$ cat src/rtl/mem_access_unit.sv
// mem_access_unit: one-outstanding load/store stage driving a single-word AXI master port.
// Optional MAU_MISALIGN_TRAP_EN: misaligned half/word accesses fail without touching the bus.
module mem_access_unit #(
  parameter int unsigned TIMEOUT = 1023
) (
  input  logic        clk,
  input  logic        rst,
  input  logic        req_valid,
  output logic        req_ready,
  input  logic        req_we,
  input  logic [1:0]  req_size,
  input  logic        req_signed,
  input  logic [31:0] req_addr,
  input  logic [31:0] req_wdata,
  output logic        resp_valid,
  output logic [31:0] resp_rdata,
  output logic        resp_err,
  output logic [31:0] m_axi_araddr,
  output logic        m_axi_arvalid,
  input  logic        m_axi_arready,
  input  logic [31:0] m_axi_rdata,
  input  logic [1:0]  m_axi_rresp,
  input  logic        m_axi_rvalid,
  output logic        m_axi_rready,
  output logic [31:0] m_axi_awaddr,
  output logic        m_axi_awvalid,
  input  logic        m_axi_awready,
  output logic [31:0] m_axi_wdata,
  output logic [3:0]  m_axi_wstrb,
  output logic        m_axi_wvalid,
  input  logic        m_axi_wready,
  input  logic [1:0]  m_axi_bresp,
  input  logic        m_axi_bvalid,
  output logic        m_axi_bready,
  output logic [2:0]  dbg_state
);
  // Handshakes: a transfer happens on a rising edge where valid && ready are both 1;
  // a valid, once raised, holds with stable payload until that edge, then drops.
  typedef enum logic [2:0] {
    S_IDLE = 3'd0, S_AR = 3'd1, S_R = 3'd2, S_AWW = 3'd3,
    S_B = 3'd4, S_ERR = 3'd5, S_RESP = 3'd6
  } state_t;

  localparam int unsigned WDW = $clog2(TIMEOUT + 2);

  state_t      state_q, state_d;
  logic        req_ready_q, req_ready_d;
  logic        arvalid_q, arvalid_d, rready_q, rready_d;
  logic        awvalid_q, awvalid_d, wvalid_q, wvalid_d, bready_q, bready_d;
  logic [31:0] araddr_q, araddr_d, awaddr_q, awaddr_d, wdata_q, wdata_d;
  logic [3:0]  wstrb_q, wstrb_d;
  logic        resp_valid_q, resp_valid_d, resp_err_q, resp_err_d;
  logic [31:0] resp_rdata_q, resp_rdata_d;
  logic [1:0]  lo_q, lo_d, size_q, size_d;
  logic        sgn_q, sgn_d;
  logic [WDW-1:0] wd_q, wd_d, wd_inc;
  logic        wait_st, timeout_hit, misalign;
  logic        unused_resp_lsb;

  assign unused_resp_lsb = ^{m_axi_rresp[0], m_axi_bresp[0]};

  function automatic logic [31:0] load_extend(input logic [31:0] d, input logic [1:0] lo,
                                              input logic [1:0] sz, input logic sgn);
    logic [7:0]  b;
    logic [15:0] h;
    b = d[{lo, 3'b000} +: 8];
    h = d[{lo[1], 4'b0000} +: 16];
    case (sz)
      2'd0:    load_extend = {{24{sgn & b[7]}}, b};
      2'd1:    load_extend = {{16{sgn & h[15]}}, h};
      default: load_extend = d;
    endcase
  endfunction

  always_comb begin
`ifdef MAU_MISALIGN_TRAP_EN
    misalign = (req_size == 2'd1 && req_addr[0]) || (req_size == 2'd2 && req_addr[1:0] != 2'b00);
`else
    misalign = 1'b0;
`endif
    state_d      = state_q;
    req_ready_d  = req_ready_q;
    arvalid_d    = arvalid_q;
    rready_d     = rready_q;
    awvalid_d    = awvalid_q;
    wvalid_d     = wvalid_q;
    bready_d     = bready_q;
    araddr_d     = araddr_q;
    awaddr_d     = awaddr_q;
    wdata_d      = wdata_q;
    wstrb_d      = wstrb_q;
    resp_valid_d = 1'b0;
    resp_err_d   = resp_err_q;
    resp_rdata_d = resp_rdata_q;
    lo_d         = lo_q;
    size_d       = size_q;
    sgn_d        = sgn_q;
    wait_st      = (state_q == S_AR) || (state_q == S_R) || (state_q == S_AWW) || (state_q == S_B);
    wd_inc       = wd_q + WDW'(1);
    timeout_hit  = (TIMEOUT != 0) && wait_st && (wd_inc == WDW'(TIMEOUT));

    case (state_q)
      S_IDLE: begin
        if (req_valid) begin
          req_ready_d = 1'b0;
          lo_d        = req_addr[1:0];
          size_d      = req_size;
          sgn_d       = req_signed;
          araddr_d    = {req_addr[31:2], 2'b00};
          awaddr_d    = {req_addr[31:2], 2'b00};
          if (req_size == 2'd3 || misalign) begin
            state_d = S_ERR;
          end else if (req_we) begin
            state_d   = S_AWW;
            awvalid_d = 1'b1;
            wvalid_d  = 1'b1;
            case (req_size)
              2'd0:    begin wdata_d = {4{req_wdata[7:0]}};  wstrb_d = 4'b0001 << req_addr[1:0]; end
              2'd1:    begin wdata_d = {2{req_wdata[15:0]}}; wstrb_d = 4'b0011 << {req_addr[1], 1'b0}; end
              default: begin wdata_d = req_wdata;            wstrb_d = 4'b1111; end
            endcase
          end else begin
            state_d   = S_AR;
            arvalid_d = 1'b1;
          end
        end
      end
      S_AR: if (m_axi_arready) begin
        arvalid_d = 1'b0;
        rready_d  = 1'b1;
        state_d   = S_R;
      end
      S_R: if (m_axi_rvalid) begin
        rready_d     = 1'b0;
        resp_valid_d = 1'b1;
        resp_rdata_d = load_extend(m_axi_rdata, lo_q, size_q, sgn_q);
        resp_err_d   = m_axi_rresp[1];
        state_d      = S_RESP;
      end
      S_AWW: begin
        awvalid_d = awvalid_q && !m_axi_awready;
        wvalid_d  = wvalid_q && !m_axi_wready;
        if (!awvalid_d && !wvalid_d) begin
          bready_d = 1'b1;
          state_d  = S_B;
        end
      end
      S_B: if (m_axi_bvalid) begin
        bready_d     = 1'b0;
        resp_valid_d = 1'b1;
        resp_rdata_d = 32'h0;
        resp_err_d   = m_axi_bresp[1];
        state_d      = S_RESP;
      end
      S_ERR: begin
        resp_valid_d = 1'b1;
        resp_rdata_d = 32'h0;
        resp_err_d   = 1'b1;
        state_d      = S_RESP;
      end
      S_RESP: begin
        resp_rdata_d = 32'h0;
        resp_err_d   = 1'b0;
        req_ready_d  = 1'b1;
        state_d      = S_IDLE;
      end
      default: state_d = S_IDLE;
    endcase

    // Watchdog abort is terminal for the bus: every handshake signal is withdrawn.
    if (timeout_hit) begin
      arvalid_d    = 1'b0;
      rready_d     = 1'b0;
      awvalid_d    = 1'b0;
      wvalid_d     = 1'b0;
      bready_d     = 1'b0;
      resp_valid_d = 1'b1;
      resp_rdata_d = 32'h0;
      resp_err_d   = 1'b1;
      state_d      = S_RESP;
    end

    wd_d = (TIMEOUT != 0 && wait_st && state_d == state_q) ? wd_inc : '0;
  end

  always_ff @(posedge clk or posedge rst) begin
    if (rst) begin
      state_q      <= S_IDLE;
      req_ready_q  <= 1'b1;
      arvalid_q    <= 1'b0;
      rready_q     <= 1'b0;
      awvalid_q    <= 1'b0;
      wvalid_q     <= 1'b0;
      bready_q     <= 1'b0;
      araddr_q     <= 32'h0;
      awaddr_q     <= 32'h0;
      wdata_q      <= 32'h0;
      wstrb_q      <= 4'h0;
      resp_valid_q <= 1'b0;
      resp_err_q   <= 1'b0;
      resp_rdata_q <= 32'h0;
      lo_q         <= 2'b00;
      size_q       <= 2'b00;
      sgn_q        <= 1'b0;
      wd_q         <= '0;
    end else begin
      state_q      <= state_d;
      req_ready_q  <= req_ready_d;
      arvalid_q    <= arvalid_d;
      rready_q     <= rready_d;
      awvalid_q    <= awvalid_d;
      wvalid_q     <= wvalid_d;
      bready_q     <= bready_d;
      araddr_q     <= araddr_d;
      awaddr_q     <= awaddr_d;
      wdata_q      <= wdata_d;
      wstrb_q      <= wstrb_d;
      resp_valid_q <= resp_valid_d;
      resp_err_q   <= resp_err_d;
      resp_rdata_q <= resp_rdata_d;
      lo_q         <= lo_d;
      size_q       <= size_d;
      sgn_q        <= sgn_d;
      wd_q         <= wd_d;
    end
  end

  assign req_ready     = req_ready_q;
  assign resp_valid    = resp_valid_q;
  assign resp_rdata    = resp_rdata_q;
  assign resp_err      = resp_err_q;
  assign m_axi_araddr  = araddr_q;
  assign m_axi_arvalid = arvalid_q;
  assign m_axi_rready  = rready_q;
  assign m_axi_awaddr  = awaddr_q;
  assign m_axi_awvalid = awvalid_q;
  assign m_axi_wdata   = wdata_q;
  assign m_axi_wstrb   = wstrb_q;
  assign m_axi_wvalid  = wvalid_q;
  assign m_axi_bready  = bready_q;
  assign dbg_state     = state_q;
endmodule

$ cat config.mk
export PLATFORM = asap7
export DESIGN_NAME = mem_access_unit
export DESIGN_NICKNAME = d
export VERILOG_FILES = /design/src/rtl/mem_access_unit.sv
export SDC_FILE = /design/constraint.sdc
export NUM_CORES = 1
export LEC_CHECK = 0
export CELL_PAD_IN_SITES_DETAIL_PLACEMENT = 1
export CELL_PAD_IN_SITES_GLOBAL_PLACEMENT = 1
export CORE_MARGIN = 1
export CORE_UTILIZATION = 44
export CORNER = TC
export DETAILED_ROUTE_END_ITERATION = 12
export DONT_BUFFER_PORTS = 1
export PLACE_DENSITY_LB_ADDON = 0.1
export SYNTH_ARGS = -nofsm -noshare
export SYNTH_HDL_FRONTEND = slang
export SYNTH_SLANG_ARGS = --single-unit
$ cat constraint.sdc
# times in ps, capacitances in fF
create_clock -name clk -period 689 [get_ports clk]
set_input_delay 103.35 -clock clk [delete_from_list [all_inputs] [get_ports clk]]
set_output_delay 103.35 -clock clk [all_outputs]
set_load 2 [all_outputs]
* Word level (Yosys, flattened, before mapping) *
Index checks and enable logic that the tools add are counted.
Widths: inputs -> output; s select.

operators by class
  add/sub/neg operators = 1
  equality and inequality tests = 20
  shift operators = 4
  mux-type cells = 48
  bitwise logic cells = 3
  reduce and logical (&&, ||, !) cells = 32

operators by type and width
  operator               number
  $pmux 32 s2            2
  $mux 32                3
  $pmux 32 s3            1
  $shiftx 32x6->16       1
  $shiftx 32x6->8        1
  $mux 1                 23
  $mux 3                 7
  $ne 3x3->1 const B     7
  $pmux 3 s6             1
  $pmux 1 s2             6
  $reduce_and 3->1       4
  $reduce_bool 3->1      4
  $add 11x1->11 const B  1
  $eq 11x10->1 const B   1
  $mux 11                1
  $eq 3x3->1 const B     3
  $pmux 4 s2             1
  $reduce_and 4->1       2
  $eq 3x2->1 const B     2
  $logic_and 1x1->1      5
  $reduce_and 5->1       1
  $reduce_bool 5->1      1
  $eq 2x1->1 const B     2
  $logic_not 1->1        4
  19 further kinds       24

word-level totals
  flip-flop bits (word level) = 125
  input port bits = 112
  word-level logic and storage cells = 125

* Longest topological paths before layout *
Gate-level depths: netlist (run 1).

  word-level depth = 10
  depth in mapped cells = 8

* Least setup slack after synthesis (run 1) *
OpenSTA, ideal clock, no wires.

  path type = reg-to-reg
  start point = register wd_q[1]
  end point = register wd_q[3]
  data arrival time = 296.3 ps
  required time = 667.2 ps
  setup slack = 371.0 ps
  cell stages (with the launch flop) = 8
  buffers on the path = 2
  period minus slack after synthesis = 318.0 ps
  path through = DFFASRHQNx1 OR4x1 OA211x2 AND5x2 BUFx12f OAI21x1 BUFx4f AND4x2

on the way
  longest elaborated chain between the ends = 7

RTL lines
  what                    RTL line  RTL
  from (decl)             56        logic [WDW-1:0] wd_q, wd_d, wd_inc;
  from (signal assigned)  224       wd_q <= wd_d;
  $add 11x1->11 *         99        wd_inc = wd_q + WDW'(1);
  $eq 11x10->1            100       timeout_hit = (TIMEOUT != 0) && wait_st && (wd_inc == WDW'(TIMEOUT));
  $logic_and 1x1->1       100
  $mux 3                  171       if (timeout_hit) begin
  $eq 3x3->1              183       wd_d = (TIMEOUT != 0 && wait_st && state_d == state_q) ? wd_inc : '0;
  $logic_and 1x1->1       183
  $mux 11 *               183
  named net wd_d[3]       56

Mark *: on every way through the listed nets, which the timed path passes. The rest lies on a longest branch.
A chain may end at the register's enable or synchronous reset.

* Worst setup path in the final report (run 1) *
  start point = register state_q[2], in the netlist dbg_state[2]
  end point = register resp_rdata_q[18], in the netlist resp_rdata[18]

on the way
  longest elaborated chain between the ends = 7

RTL lines
  what                                                              RTL line  RTL
  from (decl)                                                       46        state_t state_q, state_d;
  from (signal assigned)                                            207       state_q <= state_d;
  $eq 3x1->1 or $eq 3x2->1 (tied branches)                          98, 102
  $logic_or 1x1->1 (3 in a row)                                     98        wait_st = (state_q == S_AR) || (state_q == S_R) || (state_q == S_AWW) || (state_q == S_B);
  $logic_and 1x1->1                                                 100
  $ne 3x3->1 (no source line) or $reduce_bool 4->1 (tied branches)  --
  $reduce_and 3->1 (no source line)                                 --
  to (signal assigned)                                              220       resp_rdata_q <= resp_rdata_d;
  to (decl)                                                         53        logic [31:0] resp_rdata_q, resp_rdata_d;

Parallel ways exist; a longest one is shown, timed or not.

==> flow_summary.yaml, run 1 <==
route:
  first_pass_iters: 4
  ant_nets: 0
  drc: 0
  totalWireLength_um: 2450
  via_count: 7020
  viasPerCell: 7.41
  wire_per_inst_um: 2.59
  drt-initial-drc-count: 187
yosys:
  ys.flop_type: "DFFASRHQNx1"
  avgSynthCellArea_um2: 0.136
  synth_area_um2: 102
  ys_seq_area_share_pct: 46.6
  yosysWarnings: 1
  async_flop_share_pct: 100
  synth_area_leader_cell: "DFFASRHQNx1"
  synth_cell_type_count: 37
  synth.ff_latch_count: 125
  ys_top_cells_by_count: "INVx1 (142), DFFASRHQNx1 (125), BUFx2 (67)"
  post-synth-top-count-cell: "INVx1"
  netlist.area_leader.share_pct: 46.6
  synthTopCellsByArea: "DFFASRHQNx1 (47%), INVx1 (6.1%), OA21x2 (5.3%), BUFx2 (4.8%), OA211x2 (4.2%)"
  synth_cells: 748
die:
  initial_core_util_pct: 44.3
  rows: 56
  fp.dieW_um: 17.2
  io_pins: 255
  die_area_um2: 296
  die_h_um: 17.2
  core-area_um2: 229
min_path:
  hp-start: "req_addr[17]"
  min_to: "m_axi_araddr[17]$_DFFE_PP0P_"
  hold_class: "input port to flop"
  min_path_cells: 1
worst_setup_path:
  cp.arrival_ps: 488
  worst_ep_required_time_ps: 752
  reg2reg_from: "dbg_state[2]$_DFF_PP0_"
  cp-start-kind: "flop"
  r2r_setup_slack_ps: 264
  r2r-end: "resp_rdata[18]$_DFFE_PP0P_"
  path_max_fanout: 26
  cp-end-kind: "flop"
  path_class: "flop to flop"
  reg2reg_depth: 5
clocking:
  cts_hold_buf: 0
  cts_root_buf: "BUFx4"
  cts_setup_buffers: 0
  cts_buffer_depth: 2
  htreeDepth: 4
  clk_pin_slew_worst_paths_ps: 16
  clock_latency_ps: 84
  cts.repair.resized: 0
  cts_made_buffers: 17
  cts.sinks: 125
  cts_tree: "built"
cells_and_area:
  fillers: 1506
  drive_above_1_share_pct: 25.5
  finalInstanceArea_um2: 110
  post-route-util_pct: 48.1
  fin_nets: 934
  insertedDiodeCount: 0
  area_growth_pct: 8.51
placement:
  portBuffers: 0
  placedInstanceArea_um2: 105
  hpwlAfterDp_um: 1840
  gp_congestion: 0.574
timing:
  holdWs_ps: 25.3
  tightest_slew_ps: 254
  slew_viol_final: 0
  fin_crit_ps: 425
  finalSetupViolations: 0
  final.setup.tns_ps: 0
  fin_skew_ps: 5.36
  max_freq_mhz: 2350
  finalCritPeriodShare_pct: 61.7
  slew_headroom_pct: 20.7
  grt_setup_unrepaired: "no"
  finalHoldViolations: 0
run:
  cap_violations: 0
power:
  total_power_mw: 1.12
  vdd_drop_max_v: 0.00255
  pwr_density_cell_nw_per_um2: 10200
  power.leakage_nw: 70.7
global_route:
  grt_first_pass_wirelength_um: 3700
  grt_max_degree: 79
  grt_overflow_total: 0
  grtUsageTotal_pct: 9.90
  grt_pass1_vias: 6606
status:
  status: "completed"
-- layout make-up --
type	instances	area [um^2]	share of cell area (%)
Clock buffer	19	3.78	3.42
Clock inverter	13	1.71	1.55
Inverter	142	6.24	5.65
Multi-Input combinational cell	402	41.9	38.0
Sequential cell	125	47.4	42.9
Tap cell	112	3.27	2.96
Tie cell	129	5.64	5.11
Timing Repair Buffer	5	0.437	0.396
-- layout by cell type (no fill, tap or decap), drive strengths merged --
cell type,count
INV,153
DFFASRHQN,125
TIEHI,125
OA21,53
OR2,48
NAND2,46
OA211,37
AO21,37
AO32,31
AOI21,25
BUF,24
AND2,23
AO22,16
AND3,15
AND4,12
OR3,11
OAI22,11
NOR2,8
OR4,5
XOR2,4
OAI21,4
TIELO,4
AND5,3
OR5,2
AO221,2
AOI211,2
AOI22,2
AO211,2
CKINVDC,2
XNOR2,1
NOR3,1
OA22,1
-- worst max-delay path, cell delays in order (launching register included) --
cell         delay [ps]
DFFASRHQNx1          93
INVx1                63
XNOR2x2              52
AND5x2               43
INVx1                93
AO32x1               50
-- power by group --
part / internal, mW / switching (mW) / total, mW
sequential: 0.346 / 0.0596 / 0.406
clock: 0.124 / 0.102 / 0.226
combinational: 0.199 / 0.291 / 0.491
-- cells by family after synthesis --
family | synth area share, %
AND/OR/NAND/NOR | 15.7
flip-flops | 46.6
buffers and inverters | 12.1
AO/OA/AOI/OAI | 24.8
XOR/XNOR | 0.788
other | 0.0860
-- sequential cells by signal, summed over array words and instances (netlist names) --
register,flops
m_axi_wdata,32
resp_rdata,32
m_axi_araddr,30
wd_q,11
m_axi_wstrb,4
dbg_state,3
lo_q,2
size_q,2
m_axi_arvalid,1
m_axi_awvalid,1
m_axi_bready,1
m_axi_rready,1
m_axi_wvalid,1
req_ready,1
resp_err,1
resp_valid,1
sgn_q,1
-- worst max path at each step --
stage | from | endpoint
2_1_floorplan | rst | req_ready$_DFFE_PP1P_
3_3_place_gp | dbg_state[2]$_DFF_PP0_ | resp_rdata[23]$_DFFE_PP0P_
3_5_place_dp | dbg_state[2]$_DFF_PP0_ | resp_rdata[18]$_DFFE_PP0P_
4_1_cts | dbg_state[2]$_DFF_PP0_ | resp_rdata[18]$_DFFE_PP0P_
5_1_grt | dbg_state[2]$_DFF_PP0_ | resp_rdata[24]$_DFFE_PP0P_
6_report | dbg_state[2]$_DFF_PP0_ | resp_rdata[18]$_DFFE_PP0P_
-- routing by layer --
layer / GRT usage, % / vias up / routed length [um]
M7: 0 / - / 0
M6: 0 / 0 / 0
M5: 4.85 / 0 / 184
M4: 5.24 / 190 / 289
M3: 19.1 / 488 / 1140
M2: 19.8 / 3853 / 840
M1: - / 2489 / -
-- through the flow --
stage,cells,worst slack (ps)
6_report,947,264
5_1_grt,947,252
4_1_cts,947,268
3_5_place_dp,915,268
3_3_place_gp,915,276
2_1_floorplan,875,110
(Power assumes the default switching activity.)
==> inputs of run 2 (changes only) <==
Clock period 689 ps to 358 ps, I/O delays scaled along.
==> flow_summary.yaml, run 2 (synthesis gave the netlist of run 1 again) <==
timing:
  fin_skew_ps: 6.63
  finalCritPeriodShare_pct: 97.4
  final.setup.tns_ps: 0
  slew_headroom_pct: 39.0
  max_freq_mhz: 2870
  setup_ws_ps: 9.22
  slew_viol_final: 0
  grt_setup_unrepaired: "no"
  finalSetupViolations: 0
  finalHoldViolations: 0
  tightest_slew_ps: 195
  fin_crit_ps: 349
die:
  core-area_um2: 229
  die_h_um: 17.2
  fp.dieW_um: 17.2
  die_area_um2: 296
  rows: 56
  initial_core_util_pct: 44.3
  io_pins: 255
power:
  switching_power_mw: 0.913
  power.leakage_nw: 84.1
  vdd_drop_max_v: 0.00494
  swShare_pct: 39.4
  intPower_mw: 1.40
  clkPwrFrac_pct: 19.2
  combPwrFrac_pct: 47.6
  p_seq_share_pct: 33.2
  pwr_density_cell_nw_per_um2: 18800
  total_power_mw: 2.32
route:
  first_pass_iters: 4
  drt-initial-drc-count: 211
  totalWireLength_um: 2690
  wire_per_inst_um: 2.42
  ant_nets: 0
  viasPerCell: 7.09
  via_count: 7875
  drc: 0
global_route:
  grt_max_degree: 50
  grt_pass1_vias: 7628
  grt_first_pass_wirelength_um: 4110
  grtUsageTotal_pct: 10.9
  grt_overflow_total: 0
worst_setup_path:
  cp-end-kind: "flop"
  cpPeakStageDelay_ps: 73
  cp_num_buf_inv: 1
  slowest_stage: "DFFASRHQNx1"
  worst_ep_required_time_ps: 431
  path_max_fanout: 24
  cp-start-kind: "flop"
  cp_cell_sequence: "OR4x1, XOR2x2, AND5x2, NOR2x1, BUFx3, AO32x1"
  path_class: "flop to flop"
  cp_top_family: "simple AND/OR/NAND/NOR gates"
  cp.arrival_ps: 422
placement:
  pre_cts_ws_ps: 17.3
  portBuffers: 0
  gp_congestion: 0.576
  dp.cells: 932
  hpwlAfterDp_um: 1890
min_path:
  hold_class: "input port to flop"
cells_and_area:
  stdcell_count: 1110
  fin_nets: 1097
  insertedDiodeCount: 0
  drive_above_1_share_pct: 37.7
  fillers: 1637
  final_cell_mix: "BUFx2 (145), INVx1 (141), DFFASRHQNx1 (125), TIEHIx1 (125), OA21x2 (53)"
  final_common_cell: "BUFx2"
  area_growth_pct: 21.0
status:
  status: "completed"
clocking:
  htreeDepth: 4
  cts.sinks: 125
  cts_root_buf: "BUFx4"
  cts_made_buffers: 17
  clk_pin_slew_worst_paths_ps: 15
  cts_buffer_depth: 2
  clock_latency_ps: 84
  cts_tree: "built"
run:
  cap_violations: 0
## run 2: cell types whose count changed in the layout (fill, tap and decap cells not counted)
cell,change
INVx5,-2
INVx3,-1
INVx4,+1
BUFx10,+1
BUFx6f,+3
BUFx3,+15
CKINVDCx5p33,+1
BUFx2,+145
## run 2: worst paths after layout
path	slack, ps	start	cells past startpoint	end
worst max-delay path	9	wd_q[2]$_DFF_PP0_	6	resp_rdata[4]$_DFFE_PP0P_
worst min-delay path	6	req_addr[0]	3	m_axi_wstrb[2]$_DFFE_PP0P_
worst max register to register	9	wd_q[2]$_DFF_PP0_	6	resp_rdata[4]$_DFFE_PP0P_
worst min register to register	57	resp_rdata[10]$_DFFE_PP0P_	1	resp_rdata[10]$_DFFE_PP0P_
max in group asynchronous	220	rst	4	resp_rdata[20]$_DFFE_PP0P_
min in group asynchronous	6	rst	3	m_axi_wvalid$_DFFE_PP0P_
## run 2: power groups by stage
stage	logic, mW	clock network, mW	registers [mW]
2_1_floorplan	0.961	0	0.755
3_3_place_gp	0.978	0	0.775
3_5_place_dp	0.993	0	0.778
4_1_cts	1.10	0.450	0.769
5_1_grt	1.16	0.463	0.779
6_report	1.10	0.445	0.769
## run 2: final cells by class
class / instances / area (um^2) / area share [%]
inverter: 142 / 6.24 / 5.07
sequential: 125 / 47.4 / 38.5
tie: 129 / 5.64 / 4.59
clock inverter: 12 / 1.84 / 1.49
tap: 112 / 3.27 / 2.65
clock buffer: 20 / 3.98 / 3.23
timing repair buffer: 168 / 12.8 / 10.4
multi-input combinational: 402 / 41.9 / 34.1
## run 2: worst register-to-register path, delay by kind of cell, from the launching register on
family | cells | stage delay [ps]
xor gates and xnor gates | 1 | 46
and+or+nand+nor | 3 | 131
buffers and inverters | 1 | 32
AOI/OAI and AO/OA | 1 | 58
DFF | 1 | 73
## run 2: through the flow
stage	util (%)	hold slack (ps)	cell area (um^2)
floorplan	-	55.1	107
global placement	46.5	56.9	107
detailed placement	46.5	57.4	107
CTS	53.5	0.189	123
global route	53.6	1.22	123
finish	53.6	5.59	123
## run 2: routing by layer
metal  GRT usage (%)  vias up  routed length [um]
M1                 -     2815                   -
M4              4.23      193                 278
M2              23.0     4318                 945
M7                 0        -                   0
M5              4.18        4                 144
M6            0.0210        0                   0
M3              22.0      545                1320
## run 2: timing repair
item | 4_1_cts | 5_1_grt
endpoints found under the setup margin | 0 | 17
hold buffers | 141 | 4
setup buffers | 0 | 1
endpoints found under the hold margin | 145 | 16
gates resized for setup | 0 | 0
==> inputs of run 3 (changes only) <==
Settings changed: GPL_TIMING_DRIVEN from default to 0.
==> flow_summary.yaml, run 3 (synthesis gave the netlist of run 1 again) <==
cells_and_area:
  post-route-util_pct: 55.5
  final_cell_mix: "BUFx2 (214), INVx1 (141), DFFASRHQNx1 (125), TIEHIx1 (125), OA21x2 (53)"
  stdcell_count: 1168
  fin_nets: 1155
  fillers: 1696
  drive_above_1_share_pct: 41.1
  area_growth_pct: 25.1
  finalInstanceArea_um2: 127
  insertedDiodeCount: 0
  final_common_cell: "BUFx2"
power:
  power.leakage_nw: 90.0
  vdd_drop_max_v: 0.00509
  total_power_mw: 2.40
  pwr_density_cell_nw_per_um2: 18900
timing:
  finalSetupViolations: 0
  tightest_slew_ps: 126
  fin_crit_ps: 348
  max_freq_mhz: 2870
  finalHoldViolations: 0
  slew_viol_final: 0
  fin_skew_ps: 6.53
  grt_setup_unrepaired: "no"
  finalCritPeriodShare_pct: 97.2
  slew_headroom_pct: 60.5
clocking:
  cts_tree: "built"
  cts_root_buf: "BUFx4"
  htreeDepth: 4
  cts.repair.resized: 0
  cts.sinks: 125
  clock_latency_ps: 84
  cts_made_buffers: 17
  cts_buffer_depth: 2
  clk_pin_slew_worst_paths_ps: 16
global_route:
  grt_pass1_vias: 7997
  grtUsageTotal_pct: 11.7
  grt_max_degree: 51
  grt_overflow_total: 0
  grt_first_pass_wirelength_um: 4370
route:
  via_count: 8166
  drc: 0
  wire_per_inst_um: 2.48
  totalWireLength_um: 2900
  drt-initial-drc-count: 188
  ant_nets: 0
  first_pass_iters: 4
  viasPerCell: 6.99
placement:
  dp.cells: 989
  placedInstanceArea_um2: 111
  portBuffers: 0
  hpwlAfterDp_um: 2130
  gp_congestion: 0.607
worst_setup_path:
  cpPeakStageDelay_ps: 62
  worst_ep_required_time_ps: 432
  cp.arrival_ps: 422
  path_class: "flop to flop"
  cp_cell_sequence: "BUFx6f, OR4x1, XOR2x2, AND5x2, INVx1, BUFx3, AO32x1"
  cp-end-kind: "flop"
  path_max_fanout: 10
  cp-start-kind: "flop"
  slowest_stage: "DFFASRHQNx1"
die:
  die_area_um2: 296
  fp.dieW_um: 17.2
  io_pins: 255
  core-area_um2: 229
  die_h_um: 17.2
  initial_core_util_pct: 44.3
  rows: 56
run:
  cap_violations: 0
min_path:
  hold_class: "input port to flop"
status:
  status: "completed"
## run 3: cell count changes in the layout (fill, tap and decap cells not counted)
| cell | change |
|---|---|
| BUFx10 | -1 |
| BUFx12f | +1 |
| BUFx2 | +69 |
| BUFx24 | +2 |
| BUFx3 | -13 |
| BUFx4f | +2 |
| BUFx6f | -1 |
| BUFx8 | +1 |
| CKINVDCx5p33 | -2 |
| CKINVDCx6p67 | -1 |
| INVx5 | -2 |
| INVx6 | +3 |
## run 3: layout make-up
type	instances	area (um^2)	share of cell area, %
repair buffers	149	11.6	9.13
inverters	142	6.25	4.91
plain buffers	77	6.11	4.80
tie cells	129	5.64	4.43
flip-flops and latches	125	47.4	37.2
multi-input cells	402	41.9	33.0
well taps	112	3.27	2.57
clock inverters	10	0.977	0.767
clock buffers	22	4.10	3.22
## run 3: metal layers
layer / part of all wire, % / vias to the layer above / wire length (um) / GRT usage, %
M3: 49 / 610 / 1430 / 24.3
M4: 11 / 201 / 328 / 4.93
M5: 7.0 / 0 / 204 / 5.04
M1: - / 2931 / - / -
M2: 32 / 4424 / 937 / 23.0
M6: 0 / 0 / 0 / 0
M7: 0 / - / 0 / 0
## run 3: repair_timing
action / in CTS / in global routing
hold endpoints to repair: 117 / 10
endpoints found under the setup margin: 0 / 9
hold buffers: 135 / 10
setup buffers: 0 / 2
## run 3: metrics by stage
stage          setup WS, ps  TNS [ps]  hold WS (ps)
6_report               9.88         0          5.34
5_1_grt                3.00         0          1.86
4_1_cts                7.41         0         0.397
3_5_place_dp           12.4         0          50.5
3_3_place_gp          -2.63     -2.63          57.0
2_1_floorplan          40.0         0          55.1
## run 3: final timing paths
| kind | startpoint | endpoint | slack [ps] | cells after the start |
|---|---|---|---|---|
| setup reg to reg | wd_q[0]$_DFF_PP0_ | resp_rdata[0]$_DFFE_PP0P_ | 10 | 7 |
| hold reg to reg | resp_rdata[12]$_DFFE_PP0P_ | resp_rdata[12]$_DFFE_PP0P_ | 57 | 1 |
| min in group asynchronous | rst | m_axi_wdata[23]$_DFFE_PP0P_ | 11 | 4 |
| hold / removal | req_addr[0] | m_axi_wstrb[0]$_DFFE_PP0P_ | 5 | 3 |
| max in group asynchronous | rst | req_ready$_DFFE_PP1P_ | 260 | 5 |
| setup / recovery | wd_q[0]$_DFF_PP0_ | resp_rdata[0]$_DFFE_PP0P_ | 10 | 7 |
## run 3: worst max-delay path, delay by kind of cell (launching register included)
family | cells | cell delay, ps
and+or+nand+nor | 2 | 94
buffers and inverters | 3 | 100
AOI/OAI and AO/OA | 1 | 33
xor gates and xnor gates | 1 | 45
DFF | 1 | 62
## run 3: report_power, final
group	leakage, nW	switching (mW)	internal, mW	total [mW]
clock	7.22	0.189	0.249	0.438
sequential	21.5	0.0914	0.667	0.758
combinational	61.3	0.657	0.550	1.21
total	90.0	0.937	1.47	2.40
